===== src/rtl/forward_arbiter_pkg.sv =====
// Shared types and constants for the forward arbiter: session state encoding,
// default stream widths and the round-robin pointer advance helper.
package forward_arbiter_pkg;

    typedef enum logic [1:0] {
        IDLE  = 2'd0,
        XFER  = 2'd1,
        DRAIN = 2'd2
    } fwd_state_t;

    localparam int FWD_DATA_W = 64;
    localparam int FWD_KEEP_W = 8;

    function automatic int unsigned rr_next(input int unsigned idx, input int unsigned ports);
        return (idx + 1 >= ports) ? 0 : idx + 1;
    endfunction

endpackage


===== src/rtl/forward_arbiter_rr_picker.sv =====
// Combinational round-robin search: first set request at or after rr_ptr,
// scanning upward with wrap-around.
module rr_picker #(
    parameter int PORT_NUM = 4,
    parameter int SEL_W    = $clog2(PORT_NUM)
) (
    input  logic [PORT_NUM-1:0] req,
    input  logic [SEL_W-1:0]    rr_ptr,
    output logic [SEL_W-1:0]    idx,
    output logic                valid
);

    int k;

    // Scan from the farthest offset down so the nearest requester is written last and wins.
    always_comb begin
        idx   = '0;
        valid = 1'b0;
        k     = 0;
        for (int i = PORT_NUM - 1; i >= 0; i--) begin
            k = (int'(rr_ptr) + i) % PORT_NUM;
            if (req[k[SEL_W-1:0]]) begin
                idx   = k[SEL_W-1:0];
                valid = 1'b1;
            end
        end
    end

endmodule


===== src/rtl/forward_arbiter.sv =====
// Round-robin session arbiter: grants one forwarder at a time and muxes its stream
// onto a registered output. Optional idle timeout enabled by FWD_ARB_TIMEOUT_EN.
module forward_arbiter
    import forward_arbiter_pkg::*;
#(
    parameter int PORT_NUM    = 4,
    parameter int DATA_W      = FWD_DATA_W,
    parameter int TIMEOUT_CYC = 1024
) (
    input  logic                         i_clk,
    input  logic                         i_rst,
    input  logic [PORT_NUM-1:0]          i_forward_req,
    output logic [PORT_NUM-1:0]          o_forward_resp,
    input  logic [PORT_NUM-1:0]          i_forward_finish,
    input  logic [PORT_NUM-1:0]          s_axis_tvalid,
    input  logic [PORT_NUM*DATA_W-1:0]   s_axis_tdata,
    input  logic [PORT_NUM-1:0]          s_axis_tlast,
    input  logic [PORT_NUM*DATA_W/8-1:0] s_axis_tkeep,
    input  logic [PORT_NUM-1:0]          s_axis_tuser,
    output logic [PORT_NUM-1:0]          s_axis_tready,
    output logic                         m_axis_tvalid,
    output logic [DATA_W-1:0]            m_axis_tdata,
    output logic                         m_axis_tlast,
    output logic [DATA_W/8-1:0]          m_axis_tkeep,
    output logic                         m_axis_tuser,
    input  logic                         m_axis_tready,
    output logic                         o_busy
`ifdef FWD_ARB_TIMEOUT_EN
    ,
    output logic                         o_timeout
`endif
);

    localparam int SEL_W  = $clog2(PORT_NUM);
    localparam int KEEP_W = DATA_W / 8;

    fwd_state_t        state;
    logic [SEL_W-1:0]  sel;
    logic [SEL_W-1:0]  rr_ptr;
    logic [SEL_W-1:0]  pick_idx;
    logic              pick_valid;
    logic              out_slot;
    logic              accept;
    logic              timeout_hit;

    rr_picker #(
        .PORT_NUM (PORT_NUM),
        .SEL_W    (SEL_W)
    ) u_picker (
        .req    (i_forward_req),
        .rr_ptr (rr_ptr),
        .idx    (pick_idx),
        .valid  (pick_valid)
    );

    assign out_slot = !m_axis_tvalid || m_axis_tready;
    assign accept   = (state == XFER) && s_axis_tvalid[sel] && out_slot;
    assign o_busy   = (state != IDLE);

    // NOTE: default every output first so no path through the block leaves one unassigned (latch).
    always_comb begin
        s_axis_tready = '0;
        if (state == XFER) begin
            s_axis_tready[sel] = out_slot;
        end
    end

    // NOTE: registers take <= so each one samples pre-edge values regardless of statement order.
    always_ff @(posedge i_clk) begin
        if (i_rst) begin
            state          <= IDLE;
            sel            <= '0;
            rr_ptr         <= '0;
            o_forward_resp <= '0;
        end else begin
            o_forward_resp <= '0;
            case (state)
                IDLE: begin
                    if (pick_valid) begin
                        sel            <= pick_idx;
                        rr_ptr         <= SEL_W'(rr_next(int'(pick_idx), PORT_NUM));
                        o_forward_resp <= PORT_NUM'(1) << pick_idx;
                        state          <= XFER;
                    end
                end
                XFER: begin
                    if (accept && s_axis_tlast[sel] && i_forward_finish[sel]) begin
                        state <= DRAIN;
                    end else if (timeout_hit) begin
                        state <= DRAIN;
                    end
                end
                DRAIN: begin
                    if (out_slot) begin
                        state <= IDLE;
                    end
                end
                default: state <= IDLE;
            endcase
        end
    end

    // NOTE: the output payload is reset too, because it is visible on the port after reset.
    always_ff @(posedge i_clk) begin
        if (i_rst) begin
            m_axis_tvalid <= 1'b0;
            m_axis_tdata  <= '0;
            m_axis_tlast  <= 1'b0;
            m_axis_tkeep  <= '0;
            m_axis_tuser  <= 1'b0;
        end else if (accept) begin
            m_axis_tvalid <= 1'b1;
            m_axis_tdata  <= s_axis_tdata[int'(sel)*DATA_W +: DATA_W];
            m_axis_tlast  <= s_axis_tlast[sel];
            m_axis_tkeep  <= s_axis_tkeep[int'(sel)*KEEP_W +: KEEP_W];
            m_axis_tuser  <= s_axis_tuser[sel];
        end else if (m_axis_tready) begin
            m_axis_tvalid <= 1'b0;
        end
    end

`ifdef FWD_ARB_TIMEOUT_EN
    logic [15:0] idle_cnt;
    logic        mid_pkt;

    // The cycle that would bring the count to TIMEOUT_CYC is the one that ends the session.
    assign timeout_hit = (state == XFER) && !accept && !mid_pkt &&
                         (idle_cnt >= 16'(TIMEOUT_CYC - 1));

    always_ff @(posedge i_clk) begin
        if (i_rst) begin
            idle_cnt  <= '0;
            mid_pkt   <= 1'b0;
            o_timeout <= 1'b0;
        end else begin
            if (state == IDLE && pick_valid) begin
                idle_cnt <= '0;
                mid_pkt  <= 1'b0;
            end else if (accept) begin
                idle_cnt <= '0;
                mid_pkt  <= !s_axis_tlast[sel];
            end else if (state == XFER && idle_cnt != '1) begin
                idle_cnt <= idle_cnt + 16'd1;
            end
            if (timeout_hit) begin
                o_timeout <= 1'b1;
            end
        end
    end
`else
    assign timeout_hit = 1'b0;
`endif

endmodule


===== config.mk =====
export PLATFORM = ihp-sg13g2
export DESIGN_NAME = forward_arbiter
export DESIGN_NICKNAME = d
export VERILOG_FILES = /design/src/rtl/forward_arbiter_pkg.sv /design/src/rtl/forward_arbiter_rr_picker.sv /design/src/rtl/forward_arbiter.sv
export SDC_FILE = /design/constraint.sdc
export NUM_CORES = 1
export LEC_CHECK = 0
export BUFFER_PORTS_ARGS = -buffer_cell sg13g2_buf_2
export CAP_MARGIN = 0
export CORE_ASPECT_RATIO = 1.25
export CORE_MARGIN = 22
export CORE_UTILIZATION = 42
export CTS_BUF_LIST = sg13g2_buf_8
export DETAILED_ROUTE_END_ITERATION = 6
export PLACE_DENSITY = 0.79
export SKIP_CTS_REPAIR_TIMING = 1
export SYNTH_ARGS = -nofsm -noshare
export SYNTH_HDL_FRONTEND = slang
export SYNTH_SLANG_ARGS = --single-unit

===== constraint.sdc =====
create_clock -name i_clk -period 1.2 [get_ports i_clk]
set_input_delay 0.18 -clock i_clk [delete_from_list [all_inputs] [get_ports i_clk]]
set_output_delay 0.18 -clock i_clk [all_outputs]
set_load 0.005 [all_outputs]

# After elaboration in Yosys (flattened, before gate mapping)
# Cells that the tools add are included.
[op_classes]
div_mod_pow = 0
bitwise = 3
n_eq_ne = 5
muxes = 34
magnitude_cmp = 7
add_sub_neg = 4
mul = 0
reduce_logical = 13
shifts = 3
[op_table]
columns = ["operator", "n"]
rows = [
  ["256-bit by 9-bit indexed part select with 64-bit output", 1],
  ["32-bit by 6-bit indexed part select with 8-bit output", 1],
  ["1-bit binary-select mux with 2-bit select", 8],
  ["2-bit two-way mux", 8],
  ["2-bit by 3-bit < comparator with 1-bit output (second input constant)", 5],
  ["1-bit two-way mux", 15],
  ["2-bit case mux with 3 select lines", 1],
  ["1-bit logical AND", 5],
  ["2-bit adder (second input constant)", 2],
  ["4-bit bitwise AND", 1],
  ["4-bit two-way mux", 1],
  ["2-bit != test (second input constant)", 2],
  ["2-bit nonzero test", 2],
  ["1-bit by 2-bit << shifter with 4-bit output (first input constant)", 1],
  ["2-bit by 1-bit adder with 3-bit output (second input constant)", 1],
  ["3-bit >= comparator (second input constant)", 1],
  ["3-bit AND reduction", 1],
  ["3-bit OR reduction", 1],
  ["2-bit by 1-bit adder with 2-bit output (second input constant)", 1],
  ["1-bit demux with 2-bit select", 1],
  ["2-bit by 1-bit equality test with 1-bit output (second input constant)", 1],
  ["2-bit equality test (second input constant)", 1],
  ["2-bit by 1-bit >= comparator with 1-bit output (second input constant)", 1],
  ["2-bit logical NOT", 1],
  ["other kinds (5)", 6],
]
[word_totals]
regBits = 85
out_inout_bits = 84
mem_bits_rw = 0
mem_count = 0
mem_bits_ro = 0
latchBits = 0
inputBits = 311
elab_cells = 78

# Depth between registers and ports, before layout
# Gate-level depths: netlist of the first run.
[logic_depth]
word_depth = 10
depth_mapped = 8
mapped_depth_nobuf = 5

# Modules after synthesis
# Synthesis of the first run repeated with hierarchy kept, for this count alone.
[unflattened]
hier_cells = 487
area_unflattened_um2 = 10946.3
[by_module_without_submodules]
columns = ["mod", "seq_area_each_um2", "area_per_inst_um2", "instances", "cells_per_inst"]
rows = [
  ["forward_arbiter", 4164.0, 10812.0, 1, 474],
  ["rr_picker", 0.0, 134.3, 1, 13],
]

# Worst setup path before layout of the first run
# Ideal clock, no wire load.
[synth_path]
kind = "flip-flop to flip-flop"
from = "register sel[0]"
to = "register m_axis_tdata[21]"
arrival_ps = 938
n_path_buf = 4
period_less_slack_ps = 1070
path_slack_ps = 130
path_stages_with_launch = 9
required_time_ps = 1068
path_cell_list = "dfrbpq_1 -> buf_16 -> mux4_1 -> and2_1 -> buf_8 -> buf_16 -> buf_16 -> nand2_2 -> a21oi_2"
[synth_via]
elab_chain_len = 4
[synth_rtl]
columns = ["item", "line_no", "source"]
rows = [
  ["from (decl)", "forward_arbiter.sv:38", "logic [SEL_W-1:0] sel;"],
  ["from (signal assigned)", "forward_arbiter.sv:80", "sel <= pick_idx;"],
  ["branches (longest 4 deep; another with 256-bit by 9-bit indexed part select with 64-bit output)", "n/a", ""],
  ["to (signal assigned)", "forward_arbiter.sv:113", "m_axis_tdata <= s_axis_tdata[int'(sel)*DATA_W +: DATA_W];"],
  ["to (decl)", "forward_arbiter.sv:22", "output logic [DATA_W-1:0] m_axis_tdata,"],
]
# Several ways; the timed one is not identified. The select of a mux whose other input is x is not followed.
# A chain may end at the register's enable or synchronous reset.

# Worst setup path in the final report of the first run
[layout_path]
from = "register sel[0]"
to = "output s_axis_tready[3]"
[layout_via]
elab_chain_len = 6
[layout_rtl]
columns = ["item", "line_no", "source"]
rows = [
  ["2-bit by 3-bit < comparator with 1-bit output (implied by the code) or 2-bit by 1-bit >= comparator with 1-bit output (tied branches)", "forward_arbiter.sv:64", "s_axis_tready[sel] = out_slot;"],
  ["1-bit logical AND (implied by the code)", "forward_arbiter.sv:64", ""],
  ["1-bit two-way mux (implied by the code)", "forward_arbiter.sv:64", ""],
  ["1-bit demux with 2-bit select *", "forward_arbiter.sv:64", ""],
  ["4-bit bitwise AND (no source line) *", "n/a", ""],
  ["4-bit two-way mux *", "forward_arbiter.sv:63", "if (state == XFER) begin"],
  ["to (decl)", "forward_arbiter.sv:20", "output logic [PORT_NUM-1:0] s_axis_tready,"],
]
# Mark *: on every way between the ends. The rest lies on a longest branch, timed or not.

==> run summary, run 1 <==
CP Cell Sequence: buf_4 -> buf_4 -> buf_4 -> and3_1 -> buf_2
Fillcell total: 1274
Dpl cell area: 14900 µm²
Via count: 5420
Switching part of the total: 21.6%
Die W: 186 µm
Violated checks: fanout limit
Later-pin clock latency in the skew report: 0.23 ns
Clk root buf: buf_8
Crit path top cell by count: buf_4
Most frequent cell after synthesis: nand2_1
Largest net degree at the start of global routing: 17
Syn_area_per_cell: 21.6 µm²
Startpoint type of the worst setup path: register
Leakage power: 0.678 µW
Clock sink total: 85
Die height: 221 µm
Grt total ovfl: 0
Crit path DAT: 1.02 ns
Sw Pwr: 1800 µW
RR Startpoint: state[1]
Gate power share: 27.1%
Fin crit period: 1.20 ns
Dpl ws: -0.00394 ns
Hold wc startpoint: m_axis_tready
Hold crit path type: in -> reg
Yosys reg bits: 85
Final Power: 8330 µW
CP peak stage delay: 0.20 ns
Fmax: 834 MHz
Synth cell count leaders: 104 x nand2_1, 85 x dfrbpq_1, 76 x mux4_1
Area share of the largest cell type after synthesis: 39.6%
Layout cell share with drive strength beyond 1: 54.5%
Clk buf depth: 2
DRC Markers: 0
Antenna violations before repair: 0
Setup TNS Final: 0 ns
Post-route setup slack: 0.000831 ns
Taps Inserted: 0
Pwr/cell area: 540 nW/µm²
Worst ir drop on vdd: 0.00907 V
Starting density of the core: 42.9%
Syn. warnings: 1
Vias in the first global route: 5818
Internal power: 6530 µW
Post-synth cell types: 29
GRT Total Usage: 10.6%
Status: complete, but fails checks
Number of diodes: 0
Hold_ws: 0.186 ns
Row cnt: 46
Mapped cell area: 10500 µm²
WP data required: 1.02 ns
Final ANT Viol Nets: 0
Setup crit end kind: output pin
Worst-path fanout max: 6
CTS tree: built
Detailed Route Iter0 Violations: 215
Detailed placement HPWL: 29500 µm
Gpl congestion: 0.646
Layout Nets: 1332
Vias per inst: 5.26
Max-fanout violation count: 1
Core footprint: 24500 µm²
Final Max Slew Viols: 0
Die ar.: 41000 µm²
Main area contributors after synthesis: dfrbpq_1 40%, mux4_1 28%, nand2_1 7.2%, a21oi_2 6.9%, nand2_2 5.3%
Post-Syn Instances: 488
Ys flop type: dfrbpq_1
Yosys top cell by area: dfrbpq_1
Area Growth Syn to Fin: 46.5%
CTS buffer count: 17
Fin. Hold Viols: 0
Crit. Startpoint: sel[0]
Routed WL: 33600 µm
Pre-antenna DRT Iters: 4
Clock power frac: 22.0%
CTS H-Tree Depth: 4
Layout Cell Area excl Fill: 15400 µm²
Reg2reg end: m_axis_tdata[59]
Seq/Total Area, Yosys: 39.6%
Critical path class: reg -> out
Final setup viols: 0
I/O Buffers: 394
R2R setup slack: 0.07 ns
WL per Instance: 32.6 µm
Sequential share of power: 50.9%
CP max stage cell: dfrbpq_1
First-pass GRT wire length: 46600 µm
RSZ-0062 raised after global routing: true
Worst-Margin Slew: 0.225 ns
Slew margin rel.: 91.0%
Number of I/O pins: 395
Clock transition at path regs: 0.03 ns
Crit share post-route: 99.9%
Worst r2r path cells: 8
Worst setup endpoint: s_axis_tready[3]
Max cap viols: 0
Layout Skew: 0.00414 ns
## layer usage
layer   global-route usage, %  vias to the layer above  wire (µm)
Metal4                 0.0110                        2        323
Metal3                   17.2                       68      15400
Metal2                   26.2                     2443      17800
Metal1                      -                     2907          -
Metal5                      0                        -          2
## through the flow
| stage | std cells | util, % |
|---|---|---|
| 6_report | 1030 | 62.8 |
| 5_1_grt | 1030 | 62.8 |
| 4_1_cts | 1027 | 62.4 |
| 3_5_place_dp | 999 | 60.5 |
| 3_3_place_gp | 999 | 60.5 |
| 2_1_floorplan | 572 | - |
## how the worst min path moves through the flow
stage / endpoint / slack [ns] / depth (start not counted)
floorplan: m_axis_tdata[40] / 0.29 / 2
global placement: m_axis_tdata[45] / 0.29 / 2
detailed placement: m_axis_tdata[47] / 0.29 / 2
CTS: m_axis_tvalid / 0.20 / 4
global route: m_axis_tvalid / 0.19 / 4
finish: m_axis_tvalid / 0.19 / 4
## critical path: cells and delay by family (launching register included)
family	cells	cell delay [ns]
buffers and inverters	4	0.46
flip-flops	1	0.20
AND/OR/NAND/NOR	1	0.12
## registers in the layout, indices dropped and copies added (netlist names)
name	count
m_axis_tlast	1
m_axis_tdata	64
m_axis_tuser	1
state	2
o_forward_resp	4
rr_ptr	2
m_axis_tkeep	8
sel	2
m_axis_tvalid	1
## layout by cell type, fill, tap and decap left out
master and n:
dfrbpq_1 84, and4_1 1, buf_1 38, mux4_1 76, nor2_2 1, inv_1 18, tiehi 85, and3_1 2
or3_1 1, a21oi_2 50, a21oi_1 31, buf_8 34, buf_4 11, nor3_1 4, nand3b_1 2, o21ai_1 2
and2_1 4, xor2_1 1, nand2_1 104, nand2b_2 1, dfrbpq_2 1, a21o_1 1, nand2b_1 3, a22oi_1 1
or2_1 3, buf_2 411, nor2_1 7, nor2b_2 1, nand2_2 51, nor4_1 1
## layout make-up
type / count / area, µm² / share of cell area [%]
tie cells: 85 / 617 / 4.00
inverters: 7 / 38.1 / 0.247
clock buffers: 17 / 401 / 2.60
multi-input cells: 348 / 5570 / 36.1
clock inverters: 11 / 59.9 / 0.388
repair buffers: 477 / 4570 / 29.6
flip-flops and latches: 85 / 4170 / 27.0
## power by group through the flow
stage	combinational (µW)	clock, µW	sequential [µW]
5_1_grt	2410	1990	4260
3_5_place_dp	2220	0	4280
2_1_floorplan	1450	0	4270
4_1_cts	2220	1880	4250
3_3_place_gp	2180	0	4270
6_report	2250	1830	4250
## cell families (layout without fill, tap and decap cells)
kind of cell	after synthesis	in the layout	synth area share, %
flops	85	85	39.6
mux	76	76	27.5
compound gates	85	85	9.96
buf+inv	54	512	7.50
other cells	1	85	0.0690
xor+xnor	1	1	0.138
simple gates	186	186	15.3
No activity file was read; power rests on OpenSTA's default activity.
==> run 2, diff against run 1 <==
- RECOVER_POWER: unset -> 50
==> run 2 against run 1 <==
Effect of this change: the flow finishes with violations (fanout limit, setup timing); clock power is essentially flat; power shrank 0.54%; sequential share of layout area grew 0.24 points; first-iteration DRC count grew 16%; clock skew is essentially flat; global-route usage is the same; cell area shrank 0.89%; die area is the same; maximum frequency is essentially flat; critical path type unchanged; critical endpoint unchanged.
==> run summary, run 2 (synthesized netlist as in run 1, its figures left out) <==
Status: complete, but fails checks (unchanged)
Violated checks: fanout limit, setup timing (was fanout limit)
Later-pin clock latency in the skew report: 0.23 ns (about the same)
Layout Nets: 1332 (unchanged)
Antenna violations before repair: 0 (unchanged)
Routed WL: 33500 µm (was 33600 µm)
Layout Cell Area excl Fill: 15300 µm² (was 15400 µm²)
Final setup viols: 1 (was 0)
Layout Skew: 0.00375 ns (was 0.00414 ns)
Die W: 186 µm (unchanged)
Fillcell total: 1303 (was 1274)
Core footprint: 24500 µm² (unchanged)
Most common cell after layout, fill and taps aside: buf_2 (unchanged)
Grt total ovfl: 0 (unchanged)
Setup crit end kind: output pin (unchanged)
Leakage power: 0.678 µW (about the same)
Worst-path fanout max: 6 (unchanged)
RSZ-0062 raised after global routing: true (unchanged)
CTS tree: built (unchanged)
Slew margin rel.: 91.0% (about the same)
Hold crit path type: in -> reg (unchanged)
Max-fanout violation count: 1 (unchanged)
Row cnt: 46 (unchanged)
Critical path class: reg -> out (unchanged)
Setup TNS Final: -0.000349 ns (was 0 ns)
Final ANT Viol Nets: 0 (unchanged)
Max reg flops: 64 (unchanged)
Hold_ws: 0.183 ns (was 0.186 ns)
Detailed Route Iter0 Violations: 249 (was 215)
CTS buffer count: 17 (unchanged)
Layout cell share with drive strength beyond 1: 47.1% (was 54.5%)
Vias in the first global route: 5818 (unchanged)
Taps Inserted: 0 (unchanged)
DRC Markers: 0 (unchanged)
Clock transition at path regs: 0.03 ns (about the same)
WP data required: 1.02 ns (about the same)
Worst-Margin Slew: 0.226 ns (was 0.225 ns)
Detailed placement HPWL: 29500 µm (unchanged)
Startpoint type of the worst setup path: register (unchanged)
Clk buf depth: 2 (unchanged)
GRT Total Usage: 10.6% (unchanged)
CTS H-Tree Depth: 4 (unchanged)
Dpl cell area: 14900 µm² (unchanged)
Gpl congestion: 0.646 (unchanged)
Max cap viols: 0 (unchanged)
WL per Instance: 32.5 µm (was 32.6 µm)
Largest regs: m_axis_tdata x64, m_axis_tkeep x8, o_forward_resp x4 (unchanged)
Post-route setup slack: -0.000349 ns (was 0.000831 ns)
Number of diodes: 0 (unchanged)
Via count: 5414 (was 5420)
Largest Register: m_axis_tdata (unchanged)
Die ar.: 41000 µm² (unchanged)
Layout Cells excl Fill: 1030 (unchanged)
Die height: 221 µm (unchanged)
Fin. Hold Viols: 0 (unchanged)
I/O Buffers: 394 (unchanged)
Fmax: 833 MHz (was 834 MHz)
Crit path DAT: 1.02 ns (about the same)
Vias per inst: 5.26 (about the same)
Placed cell count: 999 (unchanged)
Largest net degree at the start of global routing: 17 (unchanged)
Fin crit period: 1.20 ns (about the same)
Number of I/O pins: 395 (unchanged)
Clk root buf: buf_8 (unchanged)
Pre-antenna DRT Iters: 4 (unchanged)
Starting density of the core: 42.9% (unchanged)
Final Max Slew Viols: 0 (unchanged)
Worst ir drop on vdd: 0.00924 V (was 0.00907 V)
Clock sink total: 85 (unchanged)
Area Growth Syn to Fin: 45.2% (was 46.5%)
Pwr/cell area: 542 nW/µm² (was 540 nW/µm²)
Most frequent cells in the layout: 335 x buf_2, 114 x buf_1, 104 x nand2_1 (was 411 x buf_2, 104 x nand2_1, 85 x tiehi)
First-pass GRT wire length: 46600 µm (unchanged)
Crit share post-route: 100% (was 99.9%)
==> run 2: area by class of cell <==
cell class	count	area [µm²]	share of cell area, %
multi-input cells	348	5570	36.5
repair buffers	477	4430	29.0
inverters	7	38.1	0.249
tie cells	85	617	4.04
clock inverters	11	59.9	0.392
clock buffers	17	401	2.62
flip-flops and latches	85	4170	27.3
==> run 2: metrics by stage <==
stage               total power (µW)  setup slack (ns)  util, %
floorplan                       5720             0.130        -
global placement                6460            0.0164     60.5
detailed placement              6500          -0.00394     60.5
CTS                             8350            -0.200     62.4
global route                    8620           -0.0774     62.3
finish                          8290         -0.000349     62.3
==> run 2: worst max-delay path: stages, from the launching register on <==
cell	delay, ns
dfrbpq_1	0.20
buf_4	0.13
buf_4	0.13
buf_4	0.13
and3_1	0.12
buf_2	0.08
==> run 2: worst paths after layout <==
check / from / end / slack, ns / cells past startpoint
worst max register to register: sel[0] / m_axis_tdata[59] / 0.07 / 6
worst max-delay path: sel[0] / s_axis_tready[3] / -0.0003 / 5
worst min-delay path: m_axis_tready / m_axis_tvalid / 0.18 / 4
worst min register to register: m_axis_tdata[47] / m_axis_tdata[47] / 0.29 / 2
==> run 2: layer usage <==
| metal | global-route usage (%) | part of all wire, % | vias up | wire length, µm |
|---|---|---|---|---|
| Metal1 | - | - | 2908 | - |
| Metal3 | 17.2 | 46 | 82 | 15400 |
| Metal5 | 0 | 0.0060 | - | 2 |
| Metal4 | 0.0110 | 1.5 | 2 | 512 |
| Metal2 | 26.2 | 53 | 2422 | 17600 |
==> run 2: where the power goes <==
group          switching, µW  internal [µW]
Clock                    776           1060
Sequential              79.9           4160
Combinational            940           1270
Total                   1800           6490
==> run 3, diff against run 2 <==
- ABC_AREA: unset -> 1
- CORE_UTILIZATION: 42 -> 40
==> run 3 against run 2 <==
Effect of this change: the flow finishes with violations (fanout limit); register-to-register slack barely moved; critical endpoint is now s_axis_tready[1]; area after synthesis fell by 12%; maximum frequency rose by 4.9%; count of clock-buffer cells in the layout did not move; sequential share of layout area rose by 0.95 points; utilization rose by 3.4 points.
==> run summary, run 3 <==
CP peak stage delay: 0.22 ns (was 0.20 ns)
Max cap viols: 0 (unchanged)
Metal4 wire length: 1370 µm (was 512 µm)
Final Max Slew Viols: 0 (unchanged)
Core footprint: 22500 µm² (was 24500 µm²)
Worst r2r path cells: 11 (was 6)
Pwr/cell area: 924 nW/µm² (was 542 nW/µm²)
Max reg flops: 64 (unchanged)
Startpoint type of the worst setup path: register (unchanged)
Setup crit end kind: output pin (unchanged)
RSZ-0062 raised after global routing: true (unchanged)
Vias per inst: 5.50 (was 5.26)
I/O Buffers: 394 (unchanged)
Fin crit period: 1.14 ns (was 1.20 ns)
Number of I/O pins: 395 (unchanged)
Status: complete, but fails checks (unchanged)
Slew margin rel.: 92.3% (was 91.0%)
Worst-path fanout max: 8 (was 6)
R2R setup slack: 0.06 ns (was 0.07 ns)
Post-route setup slack: 0.0553 ns (was -0.000349 ns)
Most common cell after layout, fill and taps aside: buf_2 (unchanged)
CTS tree: built (unchanged)
Die height: 214 µm (was 221 µm)
Syn. warnings: 1 (unchanged)
Die W: 180 µm (was 186 µm)
Ys flop type: dfrbpq_1 (unchanged)
Die ar.: 38400 µm² (was 41000 µm²)
Detailed placement HPWL: 29700 µm (was 29500 µm)
Pre-antenna DRT Iters: 4 (unchanged)
CP max stage cell: dfrbpq_2 (was dfrbpq_1)
GRT Total Usage: 11.6% (was 10.6%)
WL per Instance: 29.2 µm (was 32.5 µm)
Crit path buffers/inverters: 5 (was 4)
Post-synth cell types: 31 (was 29)
Clk root buf: buf_8 (unchanged)
CP delay by family, top: buffers and inverters (unchanged)
Hold_ws: 0.175 ns (was 0.183 ns)
DRC Markers: 0 (unchanged)
Final setup viols: 0 (was 1)
Largest Register: m_axis_tdata (unchanged)
Max-fanout violation count: 1 (unchanged)
Gpl congestion: 0.620 (was 0.646)
Crit path top cell by count: buf_16 (was buf_4)
Antenna violations before repair: 0 (unchanged)
Syn_area_per_cell: 15.0 µm² (was 21.6 µm²)
Layout Nets: 1485 (was 1332)
Fillcell total: 1199 (was 1303)
Yosys top cell by area: dfrbpq_1 (unchanged)
Crit path DAT: 0.96 ns (was 1.02 ns)
Final ANT Viol Nets: 0 (unchanged)
Routed WL: 34500 µm (was 33500 µm)
Number of cells on the critical path: 7 (was 5)
Mapped cell area: 9210 µm² (was 10500 µm²)
Hold Path Depth: 4 (unchanged)
Taps Inserted: 0 (unchanged)
Clock sink total: 85 (unchanged)
Synth cell count leaders: 152 x a21oi_1, 152 x a22oi_1, 85 x dfrbpq_1 (was 104 x nand2_1, 85 x dfrbpq_1, 76 x mux4_1)
DR WL Metal3: 14800 µm (was 15400 µm)
Register area: 4170 µm² (about the same)
Layout cell share with drive strength beyond 1: 39.4% (was 47.1%)
Starting density of the core: 40.9% (was 42.9%)
Clk buf depth: 2 (unchanged)
Area Growth Syn to Fin: 60.4% (was 45.2%)
Dpl ws: -0.271 ns (was -0.00394 ns)
Area share of the largest cell type after synthesis: 45.2% (was 39.6%)
CP Cell Sequence: inv_2 -> nor2_2 -> buf_8 -> buf_16 -> buf_16 -> and2_1 -> buf_2 (was buf_4 -> buf_4 -> buf_4 -> and3_1 -> buf_2)
First-pass GRT wire length: 48400 µm (was 46600 µm)
Detailed Route Iter0 Violations: 328 (was 249)
Critical path class: reg -> out (unchanged)
Hold crit path type: in -> reg (unchanged)
Worst-Margin Slew: 0.194 ns (was 0.226 ns)
Fmax: 874 MHz (was 833 MHz)
Clock transition at path regs: 0.03 ns (about the same)
Largest regs: m_axis_tdata x64, m_axis_tkeep x8, o_forward_resp x4 (unchanged)
Worst ir drop on vdd: 0.0152 V (was 0.00924 V)
CTS H-Tree Depth: 4 (unchanged)
Seq/Total Area, Yosys: 45.2% (was 39.6%)
Grt total ovfl: 0 (unchanged)
Row cnt: 44 (was 46)
WP data required: 1.02 ns (about the same)
Crit share post-route: 95.4% (was 100%)
Leakage power: 0.585 µW (was 0.678 µW)
Yosys reg bits: 85 (unchanged)
Main area contributors after synthesis: dfrbpq_1 45%, a22oi_1 18%, a21oi_1 15%, nor2_1 6.2%, buf_1 2.9% (was dfrbpq_1 40%, mux4_1 28%, nand2_1 7.2%, a21oi_2 6.9%, nand2_2 5.3%)
Fin. Hold Viols: 0 (unchanged)
Largest net degree at the start of global routing: 17 (unchanged)
Number of diodes: 0 (unchanged)
Violated checks: fanout limit (was fanout limit, setup timing)
Later-pin clock latency in the skew report: 0.23 ns (about the same)
CTS buffer count: 17 (unchanged)
Layout Skew: 0.00303 ns (was 0.00375 ns)
Wl on Metal2: 18400 µm (was 17600 µm)
Most frequent cells in the layout: 356 x buf_2, 152 x a22oi_1, 130 x a21oi_1 (was 335 x buf_2, 114 x buf_1, 104 x nand2_1)
Area of the multi-input gates: 4370 µm² (was 5570 µm²)
Via count: 6506 (was 5414)
Post-Syn Instances: 614 (was 488)
Vias in the first global route: 6595 (was 5818)
run 3: changes by cell type in the layout (fill, tap and decap cells not counted), sizes merged, moves of 2 or more:
cell	previous run	this run
a22oi	1	152
nand2	155	34
nor2	8	86
mux4	76	0
a21oi	81	152
buf	494	534
inv	18	28
nand3	0	7
nor3	4	0
or2	3	0
nand2b	4	2
nand4	0	2
nor2b	1	3
run 3: cell families after synthesis:
group	after synthesis	synth area share, %
AOI/OAI and AO/OA	307	33.2
and+or+nand+nor	142	12.5
other	1	0.0788
DFF	85	45.2
xor gates and xnor gates	2	0.315
buffers and inverters	77	8.67
run 3: area by class of cell:
| class | instances | area share (%) |
|---|---|---|
| multi-input combinational | 451 | 29.6 |
| tie | 85 | 4.17 |
| timing repair buffer | 517 | 34.1 |
| inverter | 17 | 0.859 |
| clock buffer | 17 | 2.71 |
| clock inverter | 11 | 0.405 |
| sequential | 85 | 28.2 |
run 3: path summary, 6_finish.rpt:
kind	startpoint	endpoint
worst max-delay path	sel[0]	s_axis_tready[1]
worst min-delay path	m_axis_tready	m_axis_tvalid
worst max register to register	sel[0]	m_axis_tdata[16]
worst min register to register	m_axis_tdata[26]	m_axis_tdata[26]
run 3: per-layer routing:
metal   vias up  track usage, %  part of all wire [%]
Metal2     2924            29.8                    53
Metal3      200            17.8                    43
Metal1     3382               -                     -
Metal4        0           0.212                   4.0
Metal5        -               0                     0
run 3: report_power, final:
group	total, µW	internal (µW)	switching, µW
Clock	1790	1060	733
Combinational	6550	3110	3440
Sequential	5330	5030	293
Total	13700	9200	4470
run 3: worst register-to-register path, stage delays in order, from the launching register on:
cell and delay (ns):
dfrbpq_2 0.22, inv_2 0.04, nor2_2 0.08, a22oi_1 0.08, nand2_1 0.04, and2_2 0.13
inv_8 0.05, buf_8 0.09, buf_2 0.09, a21oi_1 0.07, a21oi_1 0.05, nor2_1 0.07
run 3: metrics by stage:
stage	utilization [%]	area, µm²	setup TNS (ns)	cells	power, µW
after floorplan	-	9820	0	698	8590
after global placement	61.8	13900	0	1140	11100
after detailed placement	61.8	13900	-2.37	1142	11200
after CTS	63.9	14400	-2.83	1170	13000
after global routing	65.7	14800	-0.399	1183	14500
final	65.7	14800	0	1183	13700
